$ cat config.mk
export PLATFORM = ihp-sg13g2
export DESIGN_NAME = product_accumulator
export DESIGN_NICKNAME = d
export VERILOG_FILES = /design/src/rtl/prod_acc_pkg.sv /design/src/rtl/acc_adder.sv /design/src/rtl/product_accumulator.sv
export SDC_FILE = /design/constraint.sdc
export NUM_CORES = 1
export LEC_CHECK = 0
export CORE_MARGIN = 24
export CORE_UTILIZATION = 45
export DETAILED_ROUTE_END_ITERATION = 8
export DONT_BUFFER_PORTS = 1
export PLACE_DENSITY = 0.62
export SETUP_SLACK_MARGIN = 0.1
export SLEW_MARGIN = 20
export SYNTH_ARGS = -nofsm -noshare
export SYNTH_HDL_FRONTEND = slang
export SYNTH_SLANG_ARGS = --single-unit
export TNS_END_PERCENT = 1
$ cat constraint.sdc
create_clock -name clk -period 1.9 [get_ports clk]
set_input_delay 0.38 -clock clk [delete_from_list [all_inputs] [get_ports clk]]
set_output_delay 0.38 -clock clk [all_outputs]
set_load 0.02 [all_outputs]
$ cat src/rtl/prod_acc_pkg.sv
// Shared types and defaults for the product accumulator stage.
// Imported by the accumulator top and its adder.
package prod_acc_pkg;

    typedef enum logic {
        ACCUM = 1'b0,
        HOLD  = 1'b1
    } state_e;

    localparam int PROD_W_DEF = 8;
    localparam int ACC_W_DEF  = 16;
    localparam int COUNT_DEF  = 4;

endpackage

$ cat src/rtl/acc_adder.sv
// Ripple-carry accumulator adder; operand b is zero-extended to ACC_W.
// Carry out of the top bit feeds the sticky overflow flag.
module acc_adder
    import prod_acc_pkg::*;
#(
    parameter int ACC_W  = ACC_W_DEF,
    parameter int PROD_W = PROD_W_DEF
) (
    input  logic [ACC_W-1:0]  a,
    input  logic [PROD_W-1:0] b,
    output logic [ACC_W-1:0]  sum,
    output logic              carry
);

    logic [ACC_W-1:0] b_ext;
    logic [ACC_W:0]   c;

    assign b_ext = ACC_W'(b);
    assign c[0]  = 1'b0;

    for (genvar i = 0; i < ACC_W; i++) begin : g_bit
        assign sum[i]   = a[i] ^ b_ext[i] ^ c[i];
        assign c[i+1]   = (a[i] & b_ext[i]) | (c[i] & (a[i] ^ b_ext[i]));
    end

    assign carry = c[ACC_W];

endmodule

$ cat src/rtl/product_accumulator.sv
// Sums COUNT consecutive multiplier products and presents the total
// on a valid/ready port; one result at a time, held until taken.
module product_accumulator
    import prod_acc_pkg::*;
#(
    parameter int PROD_W = PROD_W_DEF,
    parameter int ACC_W  = ACC_W_DEF,
    parameter int COUNT  = COUNT_DEF,
    parameter int CNT_W  = 4
) (
    input  logic              clk,
    input  logic              rst_n,
    input  logic              clr,
    input  logic              in_valid,
    output logic              in_ready,
    input  logic [PROD_W-1:0] in_p,
    output logic              out_valid,
    input  logic              out_ready,
    output logic [ACC_W-1:0]  out_sum,
    output logic              out_ovf,
    output logic              busy
);

    state_e           state;
    logic [ACC_W-1:0] acc;
    logic [ACC_W-1:0] sum;
    logic [CNT_W-1:0] cnt;
    logic             ovf;
    logic             carry;
    logic             accept;
    logic             last;

    acc_adder #(
        .ACC_W  (ACC_W),
        .PROD_W (PROD_W)
    ) u_adder (
        .a     (acc),
        .b     (in_p),
        .sum   (sum),
        .carry (carry)
    );

    // in_ready is a pure state decode: no path from in_valid
    assign in_ready = (state == ACCUM);
    assign accept   = in_valid & in_ready;
    assign last     = (cnt == CNT_W'(COUNT - 1));

    always_ff @(posedge clk) begin
        if (!rst_n) begin
            state     <= ACCUM;
            acc       <= '0;
            cnt       <= '0;
            ovf       <= 1'b0;
            busy      <= 1'b0;
            out_valid <= 1'b0;
            out_sum   <= '0;
            out_ovf   <= 1'b0;
        end else if (clr) begin
            state     <= ACCUM;
            acc       <= '0;
            cnt       <= '0;
            ovf       <= 1'b0;
            busy      <= 1'b0;
            out_valid <= 1'b0;
        end else begin
            unique case (1'b1)
                (state == ACCUM): begin
                    if (accept) begin
                        if (last) begin
                            out_sum   <= sum;
                            out_ovf   <= ovf | carry;
                            out_valid <= 1'b1;
                            acc       <= '0;
                            cnt       <= '0;
                            ovf       <= 1'b0;
                            busy      <= 1'b0;
                            state     <= HOLD;
                        end else begin
                            acc  <= sum;
                            ovf  <= ovf | carry;
                            cnt  <= cnt + CNT_W'(1);
                            busy <= 1'b1;
                        end
                    end
                end
                (state == HOLD): begin
                    if (out_ready) begin
                        out_valid <= 1'b0;
                        state     <= ACCUM;
                    end
                end
                default: state <= ACCUM;
            endcase
        end
    end

endmodule

==> summary.txt, run 1 <==
Placement
  – Port bufs: 0
  – Routability congestion estimate from global placement: 0.505
  – Post-placement cell area: 4910 sq um
  – Detailed Place HPWL: 6.81 mm
  – Cell total after placement: 355
  – Post-place setup slack: 112 ps

Drt
  – Post-detailed-route via-to-cell ratio: 6.01
  – Wire length on Metal2: 4.47 mm
  – Total Metal4 wirelength after detailed routing: 160 um
  – Total Metal3 wirelength after detailed routing: about 4.1 mm
  – Routed wire per std cell: 23.5 um
  – Total wire length: 8.75 mm
  – Number of vias after detailed routing: 2237
  – Count of antenna-violating nets left after detailed routing: 0
  – # DRC: 0
  – First-pass detailed-route iteration total: 4
  – Iteration-0 DRC count of the detailed router: 154

STA
  – Final Worst Setup Slack: 244 ps
  – Final Hold Slack: 235 ps
  – Slew Viols, Final: 0
  – RSZ-0062 raised after global routing: no
  – Final hold violation count: 0
  – Min cycle time layout: 1660 ps
  – Setup skew after layout: a little under 10 ps
  – Worst max-slew margin expressed relative to the limit: 87.3%
  – Max-fanout violation count: 0
  – Tightest Pin Transition: 319 ps
  – Finish-stage setup viols: 0
  – Share of the clock period used by the worst path: 87.2%
  – Timing-limited maximum frequency: 604 MHz
  – Setup TNS: 0 ps

Die
  – Die Span X: 149 um
  – Placement Rows: 26
  – Die height: 149 um
  – Initial Utilization: between 40% and 50%
  – Die area: around 22000 sq um
  – Well-Tap Cells: 0
  – Core box area: 9910 sq um
  – Number of top-level design ports: 33

Worst hold path
  – Classification of the worst-slack hold path: in2reg

Clock tree
  – Clock-pin transition on the worst setup and hold timing paths: around 40 ps
  – Number of sinks handled by clock tree synthesis: between 40 and 50
  – TritonCTS clock tree: built
  – Number of H-tree levels: 3
  – Total CTS buffers: 9
  – Worst-case clock buffer depth: 2
  – Skew-Pair Late Insertion Delay: 230 ps
  – Clock root buffer: sg13g2_buf_4
  – Post-CTS Hold Fix Bufs: 0

Layout
  – Final core area utilization: between 50% and 60%
  – Sequential cell area: ~2000 sq um
  – Fillers: 585
  – Area growth from synthesis to layout: 10.6%
  – Most used cells in the layout excluding fill and tap cells: sg13g2_dfrbpq_1, sg13g2_tiehi, sg13g2_o21ai_1, sg13g2_a21oi_1, sg13g2_nand2_1
  – Final-stage net count: 380
  – Final non-filler cell area: 5090 sq um
  – Post-route insts no fill: 372
  – Multi-input gate area in the final layout: 2380 sq um
  – Final antenna diode count: 0
  – Ratio of cells with drive above 1 in the final layout: roughly 5.9%

Critical path
  – Critical Path Source Type: flop
  – Critical path data required time: 2010 ps
  – Crit. End Element: flop
  – Peak per-stage delay on the critical path: between 200 and 250 ps
  – Type of the worst setup path: reg2reg
  – Arrival time at the worst endpoint: 1770 ps
  – Crit path max fanout: 6
  – Slowest stage cell on the critical path: sg13g2_dfrbpq_1
  – Critical path cell sequence: nor2_1, o21ai_1, a21oi_1, o21ai_1, a22oi_1, buf_1, nor4_1, xnor2_1, a21oi_1
  – Crit-path leading delay family: compound AO/OA/AOI/OAI gates
  – Worst path buffer plus inverter count: 1

Synthesis
  – Dominant register cell in the synthesized netlist: sg13g2_dfrbpq_1
  – Post-Syn Area per Cell: 14.9 sq um
  – Total number of yosys warnings: 1
  – Synthesized instance count: 309
  – Synthesis-stage register bit count: 41
  – Distinct cell type count after synthesis: 37
  – Sequential element share of the synthesized area: a little over two fifths
  – Cell Area, Synth: ~4600 sq um

GRT
  – Total congestion overflow: 0
  – Pin count of the biggest net entering global routing: 16
  – Overall track demand over capacity in global routing: 5.69%
  – Vias in the first global route: 2258
  – Initial antenna violation count: 0
  – First-pass GRT wire length: about 14 mm

Pwr
  – Leakage: 315 nW
  – Overall Power: 1.69 mW
  – Peak ir drop on the vdd network: 0.00420 V
  – Power density over the cells: roughly 330 nW/um^2

Job
  – Total of max-cap violations: 0

Status
  – Status: finished, final reports clean
[repair_timing]
item,CTS,global route
gates resized for setup,0,1
endpoints found under the setup margin,0,5
setup buffers,0,1
[power breakdown]
part | internal, mW | total [mW] | switching [mW]
Combinational | 0.0385 | 0.108 | 0.0699
Sequential | 1.18 | 1.19 | 0.0106
Clock | 0.185 | 0.388 | 0.203
[worst paths after layout]
kind                              from          end  slack, ps  cells after the start
worst max-delay path            acc[1]  out_sum[10]        240                      9
worst min-delay path             rst_n   out_sum[8]        230                      2
worst max register to register  acc[1]  out_sum[10]        240                      9
worst min register to register     ovf          ovf        300                      2
[flip-flops by register name, summed over array words and instances (netlist names)]
register and flops:
acc 16, busy 1, cnt 4, out_ovf 1, out_sum 16, out_valid 1, ovf 1, state 1
[cells by family after synthesis]
logic type / after synthesis / share of synthesized area, %
buffers and inverters: 28 / 4.61
AO/OA/AOI/OAI: 87 / 18.9
AND/OR/NAND/NOR: 134 / 26.9
multiplexers: 1 / 0.394
XOR/XNOR: 17 / 5.36
flip-flops: 41 / 43.6
other: 1 / 0.158
[synth_stat cells, types with 2 or more instances]
cell type / number / area share, %
sg13g2_xor2_1: 5 / 1.6
sg13g2_a21o_1: 13 / 3.6
sg13g2_nand3b_1: 5 / 1.4
sg13g2_a21oi_1: 30 / 5.9
sg13g2_nor3_1: 13 / 2.6
sg13g2_buf_4: 3 / 0.95
sg13g2_or4_1: 4 / 1.3
sg13g2_buf_1: 10 / 1.6
sg13g2_nand2_1: 27 / 4.3
sg13g2_nor3_2: 2 / 0.71
sg13g2_nand4_1: 4 / 0.95
sg13g2_nor2_1: 25 / 3.9
sg13g2_o21ai_1: 30 / 5.9
sg13g2_nand2_2: 2 / 0.47
sg13g2_dfrbpq_1: 41 / 44
sg13g2_and4_1: 2 / 0.63
sg13g2_xnor2_1: 12 / 3.8
sg13g2_or3_1: 3 / 0.83
sg13g2_a22oi_1: 11 / 2.6
sg13g2_and2_1: 4 / 0.79
sg13g2_or2_1: 2 / 0.39
sg13g2_nand2b_1: 5 / 0.99
sg13g2_nor2b_1: 6 / 1.2
sg13g2_inv_1: 12 / 1.4
sg13g2_nand3_1: 22 / 4.3
sg13g2_nor4_1: 3 / 0.71
sg13g2_a221oi_1: 3 / 0.95
[layout make-up]
| cell class | instances | share of cell area (%) |
|---|---|---|
| clock inverters | 7 | 0.748 |
| tie cells | 41 | 5.84 |
| multi-input cells | 239 | 46.7 |
| clock buffers | 9 | 2.57 |
| inverters | 13 | 1.43 |
| flip-flops and latches | 41 | 39.5 |
| repair buffers | 22 | 3.28 |
[metal layers]
metal | global-route usage, % | part of all wire, % | vias up
Metal1 | - | - | 1206
Metal2 | 14.0 | 51 | 1001
Metal3 | 9.24 | 47 | 30
Metal4 | 0 | 1.8 | 0
Metal5 | 0 | 0 | -
Power figures use the tool's default switching activity.
==> run 2: changes to the inputs <==
Settings changed: ABC_AREA set to 1, PLACE_DENSITY 0.62 to 0.63.
==> run 2 against run 1 <==
Flip-flop and latch count stayed put. Global-route usage is 1.2 points lower. Worst setup slack worse by 100 ps. Count of clock-buffer cells in the layout stayed put. Area after synthesis is 18% lower.
==> summary.txt, run 2 <==
Die
  – Core box area: 7930 sq um (was 9910 sq um)
  – Die area: 19400 sq um (was 22200 sq um)
  – Well-Tap Cells: 0 (unchanged)
  – Initial Utilization: 47.3% (was 46.5%)
  – Number of top-level design ports: 33 (unchanged)
  – Placement Rows: 23 (was 26)
  – Die height: 139 um (was 149 um)
  – Die Span X: 139 um (was 149 um)

Clock tree
  – Clock root buffer: sg13g2_buf_4 (unchanged)
  – TritonCTS clock tree: built (unchanged)
  – Number of sinks handled by clock tree synthesis: 41 (unchanged)
  – Total CTS buffers: 9 (unchanged)
  – Skew-Pair Late Insertion Delay: 230 ps (about the same)
  – Number of H-tree levels: 3 (unchanged)
  – Clock-pin transition on the worst setup and hold timing paths: 50 ps (was 40 ps)
  – Worst-case clock buffer depth: 2 (unchanged)

Critical path
  – Crit path max fanout: 3 (was 6)
  – Cell type with the highest occurrence count on the critical path: sg13g2_nand2_2
  – CP Launch Point: acc[0] (was acc[1])
  – Critical path cell sequence: nand2_2, o21ai_1, nand2_1, nand2_2, nand2_2, nand2_2, nand2_2, nand2_2, nand2_2, nand2_2, nand2_2, nand2_2, nand2_2, nand2_2, nand4_1, nor3_2, buf_2, nand3_1, nand2b_1, nand3_1, a21oi_1 (was nor2_1, o21ai_1, a21oi_1, o21ai_1, a22oi_1, buf_1, nor4_1, xnor2_1, a21oi_1)
  – Peak per-stage delay on the critical path: 200 ps (was 240 ps)
  – Start of the worst register-to-register path: acc[0] (was acc[1])
  – Type of the worst setup path: reg2reg (unchanged)
  – Worst Reg2Reg Path Length in Cells: 21 (was 9)
  – Arrival time at the worst endpoint: 1860 ps (was 1770 ps)
  – Worst path buffer plus inverter count: 1 (unchanged)
  – Critical path data required time: 2000 ps (was 2010 ps)
  – Endpoint of the worst-slack reg-to-reg timing path: acc[15] (was out_sum[10])
  – Crit-path leading delay family: simple AND/OR/NAND/NOR gates (was compound AO/OA/AOI/OAI gates)
  – Slowest stage cell on the critical path: sg13g2_dfrbpq_2 (was sg13g2_dfrbpq_1)
  – Worst R2R Setup Slack: 140 ps (was 240 ps)
  – Crit. End Element: flop (unchanged)
  – Critical Path Source Type: flop (unchanged)

Placement
  – Port bufs: 0 (unchanged)
  – Cell total after placement: 288 (was 355)
  – Routability congestion estimate from global placement: 0.497 (was 0.505)
  – Post-place setup slack: -42.1 ps (was 112 ps)
  – Detailed Place HPWL: 4.79 mm (was 6.81 mm)
  – Post-placement cell area: 4100 sq um (was 4910 sq um)

Synthesis
  – Post-synth top cells: sg13g2_nand2_1, sg13g2_dfrbpq_1, sg13g2_a21oi_1 (was sg13g2_dfrbpq_1, sg13g2_a21oi_1, sg13g2_o21ai_1)
  – Dominant register cell in the synthesized netlist: sg13g2_dfrbpq_1 (unchanged)
  – Synthesized instance count: 240 (was 309)
  – Distinct cell type count after synthesis: 19 (was 37)
  – Share of the synthesized netlist area taken by xor and xnor gates: 7.35% (was 5.36%)
  – Compound-cell area share of the yosys netlist: 14.5% (was 18.9%)
  – Post-synthesis simple-gate area fraction: 19.1% (was 26.9%)
  – Cell Area, Synth: 3750 sq um (was 4600 sq um)
  – Most frequently used cell type in the post-synthesis netlist: sg13g2_nand2_1 (was sg13g2_dfrbpq_1)
  – Total number of yosys warnings: 1 (unchanged)
  – Synth area leaders: sg13g2_dfrbpq_1, sg13g2_a21oi_1, sg13g2_nand2_1 (was sg13g2_dfrbpq_1, sg13g2_a21oi_1, sg13g2_o21ai_1)
  – Post-synthesis mux area share: 0% (was 0.394%)
  – Area share of the largest cell type after synthesis: 53.5% (was 43.6%)
  – Post-Syn Area per Cell: 15.6 sq um (was 14.9 sq um)
  – Sequential element share of the synthesized area: 53.5% (was 43.6%)
  – Largest area contributor in the netlist: sg13g2_dfrbpq_1 (unchanged)
  – Largest family of logic cells by synthesized area: simple AND/OR/NAND/NOR gates (unchanged)
  – Synthesis-stage register bit count: 41 (unchanged)

GRT
  – Overall track demand over capacity in global routing: 4.53% (was 5.69%)
  – Total congestion overflow: 0 (unchanged)
  – First-pass GRT wire length: 9.66 mm (was 14.1 mm)
  – Vias in the first global route: 1539 (was 2258)
  – Pin count of the biggest net entering global routing: 18 (was 16)
  – Initial antenna violation count: 0 (unchanged)

STA
  – RSZ-0062 raised after global routing: yes (was no)
  – Max-fanout violation count: 0 (unchanged)
  – Final hold violation count: 0 (unchanged)
  – Setup skew after layout: 4.33 ps (was 9.74 ps)
  – Share of the clock period used by the worst path: 92.5% (was 87.2%)
  – Finish-stage setup viols: 0 (unchanged)
  – Slew Viols, Final: 0 (unchanged)
  – Timing-limited maximum frequency: 569 MHz (was 604 MHz)
  – Tightest Pin Transition: 242 ps (was 319 ps)
  – Final Worst Setup Slack: 142 ps (was 244 ps)
  – Min cycle time layout: 1760 ps (was 1660 ps)
  – Worst max-slew margin expressed relative to the limit: 90.3% (was 87.3%)

Job
  – Total of max-cap violations: 0 (unchanged)

Layout
  – Largest registers: acc x16, out_sum x16, cnt x4 (unchanged)
  – Final core area utilization: 54.6% (was 51.4%)
  – Commonest non-fill, non-tap cell in the layout: sg13g2_nand2_1
  – Ratio of cells with drive above 1 in the final layout: 9.35% (was 5.91%)
  – Final-stage net count: 318 (was 380)
  – Most used cells in the layout excluding fill and tap cells: sg13g2_nand2_1, sg13g2_tiehi, sg13g2_dfrbpq_1 (was sg13g2_dfrbpq_1, sg13g2_tiehi, sg13g2_o21ai_1, sg13g2_a21oi_1, sg13g2_nand2_1)
  – Final antenna diode count: 0 (unchanged)
  – Fillers: 468 (was 585)
  – Sequential cell area: 2010 sq um (about the same)
  – Area growth from synthesis to layout: 15.3% (was 10.6%)
  – Final non-filler cell area: 4330 sq um (was 5090 sq um)
  – Post-route insts no fill: 310 (was 372)
  – Multi-input gate area in the final layout: 1540 sq um (was 2380 sq um)

Drt
  – Routed wire per std cell: 19.7 um (was 23.5 um)
  – Total wire length: 6.12 mm (was 8.75 mm)
  – First-pass detailed-route iteration total: 4 (unchanged)
  – Iteration-0 DRC count of the detailed router: 102 (was 154)
  – # DRC: 0 (unchanged)
  – Count of antenna-violating nets left after detailed routing: 0 (unchanged)
  – Number of vias after detailed routing: 1572 (was 2237)
  – Post-detailed-route via-to-cell ratio: 5.07 (was 6.01)

Pwr
  – Leakage: 236 nW (was 315 nW)
  – Peak ir drop on the vdd network: 0.00295 V (was 0.00420 V)
  – Overall Power: 1.65 mW (was 1.69 mW)
  – Power density over the cells: 381 nW/um^2 (was 332 nW/um^2)

Worst hold path
  – Worst Hold Launch: rst_n (unchanged)
  – Sink of the worst hold path: out_sum[0] (was out_sum[8])
  – Classification of the worst-slack hold path: in2reg (unchanged)
  – Instance count along the most critical hold path: 2 (unchanged)

Status
  – Status: finished, final reports clean (unchanged)
[run 2: final cells by class]
type                       instances  area share [%]
clock buffer                       9            3.02
timing repair buffer              24            4.07
inverter                          24            3.02
tie                               41            6.88
clock inverter                     7           0.881
multi-input combinational        164            35.6
sequential                        41            46.5
[run 2: worst max-delay path by stage]
stage,end,depth (start not counted),slack (ps)
floorplan,ovf,19,-20
global placement,acc[13],20,10
detailed placement,acc[13],20,-40
CTS,acc[13],20,110
global route,acc[15],21,-30
finish,acc[15],21,140
[run 2: cells by family after synthesis]
group / Yosys count
and+or+nand+nor: 86
AOI/OAI and AO/OA: 59
DFF: 41
buffers and inverters: 34
xor gates and xnor gates: 19
other: 1
[run 2: per-stage QoR]
step                      TNS [ps]  hold WS, ps
after floorplan              -32.6          275
after global placement           0          288
after detailed placement     -91.7          295
after CTS                        0          234
after global routing         -29.2          221
final                            0          240
[run 2: layer usage]
layer / wire [um] / GRT usage [%]
Metal5: 0 / 0
Metal4: 112 / 0
Metal3: 3020 / 7.94
Metal2: 2980 / 10.4
[run 2: timing repair]
| item | CTS | global route |
|---|---|---|
| setup buffers | 0 | 6 |
| hold buffers | 0 | 0 |
| gates resized for setup | 0 | 5 |
| endpoints found under the setup margin | 0 | 21 |
[run 2: power breakdown]
part	switching (mW)	internal, mW	total (mW)
logic	0.0514	0.0262	0.0776
registers	0.00529	1.18	1.18
clock network	0.204	0.185	0.389
[run 2: worst register-to-register path, delay by kind of cell, from the launching register on]
kind / cells / stage delay (ps)
AO/OA/AOI/OAI: 2 / 200
buffers and inverters: 1 / 110
flip-flops: 1 / 200
AND/OR/NAND/NOR: 18 / 1140
==> run 3: changes to the inputs <==
Settings changed: CORE_UTILIZATION 45 to 40, GPL_ROUTABILITY_DRIVEN set to 0, PLACE_DENSITY 0.63 to 0.57.
==> run 3 against run 2 <==
Register-to-register slack got worse by 30 ps. Critical path type unchanged. Final area increased by 0.67%. Final cell count increased by 0.65%. Critical endpoint unchanged. Critical path depth decreased by 1. Highest routed layer unchanged. Total power about the same.
==> summary.txt, run 3 (synthesized netlist as in run 2, its figures left out) <==
Layout
  – Final core area utilization: 49.8% (was 54.6%)
  – Area growth from synthesis to layout: 16.0% (was 15.3%)
  – Fillers: 533 (was 468)
  – Sequential cell area: 2010 sq um (unchanged)
  – Most used cells in the layout excluding fill and tap cells: sg13g2_nand2_1, sg13g2_tiehi, sg13g2_dfrbpq_1 (unchanged)
  – Post-route insts no fill: 312 (was 310)
  – Ratio of cells with drive above 1 in the final layout: 10.6% (was 9.35%)
  – Final antenna diode count: 0 (unchanged)
  – Multi-input gate area in the final layout: 1550 sq um (was 1540 sq um)
  – Largest registers: acc x16, out_sum x16, cnt x4 (unchanged)
  – Commonest non-fill, non-tap cell in the layout: sg13g2_nand2_1 (unchanged)
  – Final-stage net count: 320 (was 318)

Drt
  – Total Metal4 wirelength after detailed routing: 34 um (was 112 um)
  – Routed wire per std cell: 20.7 um (was 19.7 um)
  – Post-detailed-route via-to-cell ratio: 5.04 (was 5.07)
  – Number of vias after detailed routing: 1571 (was 1572)
  – Total wire length: 6.44 mm (was 6.12 mm)
  – # DRC: 0 (unchanged)
  – Wire length on Metal2: 3.14 mm (was 2.98 mm)
  – First-pass detailed-route iteration total: 4 (unchanged)
  – Iteration-0 DRC count of the detailed router: 58 (was 102)
  – Max Used Layer: Metal4 (unchanged)
  – Count of antenna-violating nets left after detailed routing: 0 (unchanged)
  – Total Metal3 wirelength after detailed routing: 3.27 mm (was 3.02 mm)

Clock tree
  – Worst-case clock buffer depth: 2 (unchanged)
  – Clock root buffer: sg13g2_buf_4 (unchanged)
  – Clock-pin transition on the worst setup and hold timing paths: 50 ps (about the same)
  – Number of sinks handled by clock tree synthesis: 41 (unchanged)
  – TritonCTS clock tree: built (unchanged)
  – Total CTS buffers: 9 (unchanged)
  – Skew-Pair Late Insertion Delay: 230 ps (about the same)
  – Number of H-tree levels: 3 (unchanged)

STA
  – Timing-limited maximum frequency: 560 MHz (was 569 MHz)
  – Max-fanout violation count: 0 (unchanged)
  – Min cycle time layout: 1790 ps (was 1760 ps)
  – RSZ-0062 raised after global routing: yes (unchanged)
  – Slew Viols, Final: 0 (unchanged)
  – Setup skew after layout: 5.33 ps (was 4.33 ps)
  – Tightest Pin Transition: 336 ps (was 242 ps)
  – Share of the clock period used by the worst path: 94.0% (was 92.5%)
  – Finish-stage setup viols: 0 (unchanged)
  – Final hold violation count: 0 (unchanged)
  – Worst max-slew margin expressed relative to the limit: 86.6% (was 90.3%)

Pwr
  – Power density over the cells: 378 nW/um^2 (was 381 nW/um^2)
  – Peak ir drop on the vdd network: 0.00351 V (was 0.00295 V)
  – Leakage: 286 nW (was 236 nW)

Critical path
  – Arrival time at the worst endpoint: 1900 ps (was 1860 ps)
  – Slowest stage cell on the critical path: sg13g2_dfrbpq_2 (unchanged)
  – Start of the worst register-to-register path: acc[0] (unchanged)
  – Endpoint of the worst-slack reg-to-reg timing path: acc[15] (unchanged)
  – Crit-path leading delay family: simple AND/OR/NAND/NOR gates (unchanged)
  – Crit. End Element: flop (unchanged)
  – Crit path max fanout: 4 (was 3)
  – Worst path buffer plus inverter count: 1 (unchanged)
  – Peak per-stage delay on the critical path: 200 ps (about the same)
  – Worst Reg2Reg Path Length in Cells: 20 (was 21)
  – Type of the worst setup path: reg2reg (unchanged)
  – Critical Path Source Type: flop (unchanged)
  – Worst R2R Setup Slack: 110 ps (was 140 ps)
  – Cell type with the highest occurrence count on the critical path: sg13g2_nand2_2 (unchanged)
  – Critical path cell sequence: nand2_2, o21ai_1, nand2_1, nand2_2, nand2_2, nand2_2, nand2_2, nand2_2, nand2_2, nand2_2, nand2_2, nand2_2, nand2_2, nand2_2, nand4_1, nor3_2, nand4_1, buf_2, nand3_1, a21oi_1 (was nand2_2, o21ai_1, nand2_1, nand2_2, nand2_2, nand2_2, nand2_2, nand2_2, nand2_2, nand2_2, nand2_2, nand2_2, nand2_2, nand2_2, nand4_1, nor3_2, buf_2, nand3_1, nand2b_1, nand3_1, a21oi_1)
  – Critical path data required time: 2010 ps (was 2000 ps)

Job
  – Total of max-cap violations: 0 (unchanged)

GRT
  – Vias in the first global route: 1670 (was 1539)
  – Initial antenna violation count: 0 (unchanged)
  – Pin count of the biggest net entering global routing: 18 (unchanged)
  – Overall track demand over capacity in global routing: 4.46% (was 4.53%)
  – First-pass GRT wire length: 10.4 mm (was 9.66 mm)
  – Total congestion overflow: 0 (unchanged)

Worst hold path
  – Worst Hold Launch: rst_n (unchanged)
  – Classification of the worst-slack hold path: in2reg (unchanged)
  – Sink of the worst hold path: out_sum[5] (was out_sum[0])
  – Instance count along the most critical hold path: 2 (unchanged)

Die
  – Number of top-level design ports: 33 (unchanged)
  – Placement Rows: 24 (was 23)
  – Die Span X: 145 um (was 139 um)
  – Die height: 145 um (was 139 um)
  – Well-Tap Cells: 0 (unchanged)
  – Die area: 21000 sq um (was 19400 sq um)
  – Core box area: 8750 sq um (was 7930 sq um)
  – Initial Utilization: 42.9% (was 47.3%)

Placement
  – Port bufs: 0 (unchanged)
  – Cell total after placement: 294 (was 288)
  – Detailed Place HPWL: 5.09 mm (was 4.79 mm)

Status
  – Status: finished, final reports clean (unchanged)
run 3: how the worst max path moves through the flow:
stage,end,cells past startpoint,slack [ps],startpoint
final,acc[15],20,110,acc[0]
after global routing,acc[15],20,-60,acc[0]
after CTS,acc[13],20,130,acc[0]
after detailed placement,acc[13],20,-20,in_p[0]
after global placement,out_sum[15],20,50,in_p[0]
after floorplan,ovf,19,-20,in_p[0]
run 3: timing repair:
action | CTS | global route
hold buffers | 0 | 0
resized for setup | 0 | 8
setup buffers | 0 | 2
endpoints found under the setup margin | 0 | 10
run 3: metrics by stage:
| step | setup TNS, ps | setup WS [ps] | power [mW] | cell area [sq um] | hold slack, ps |
|---|---|---|---|---|---|
| 5_1_grt | -242 | -57.8 | 1.72 | 4360 | 220 |
| 3_3_place_gp | 0 | 48.2 | 1.27 | 4150 | 286 |
| 2_1_floorplan | -32.6 | -19.9 | 1.26 | 4040 | 275 |
| 6_report | 0 | 113 | 1.65 | 4360 | 238 |
| 3_5_place_dp | -58.4 | -24.4 | 1.27 | 4150 | 299 |
| 4_1_cts | 0 | 131 | 1.66 | 4320 | 235 |
run 3: area by class of cell:
| class | instances | share of cell area, % |
|---|---|---|
| Sequential cell | 41 | 46.2 |
| Multi-Input combinational cell | 164 | 35.7 |
| Tie cell | 41 | 6.83 |
| Timing Repair Buffer | 26 | 4.46 |
| Clock buffer | 9 | 3.00 |
| Inverter | 24 | 3.00 |
| Clock inverter | 7 | 0.875 |
run 3: layer usage:
layer	up-vias	track usage (%)
Metal1	902	-
Metal2	661	9.97
Metal3	8	8.06
Metal4	0	0
Metal5	-	0
run 3: report_power, final:
group	total (mW)	switching, mW	internal, mW
combinational	0.0787	0.0520	0.0267
clock	0.387	0.201	0.185
sequential	1.18	0.00545	1.18
run 3: worst register-to-register path, delay by kind of cell, from the launching register on:
family,cells,stage delay (ps)
simple gates,17,1170
flops,1,200
compound gates,2,180
buf+inv,1,130
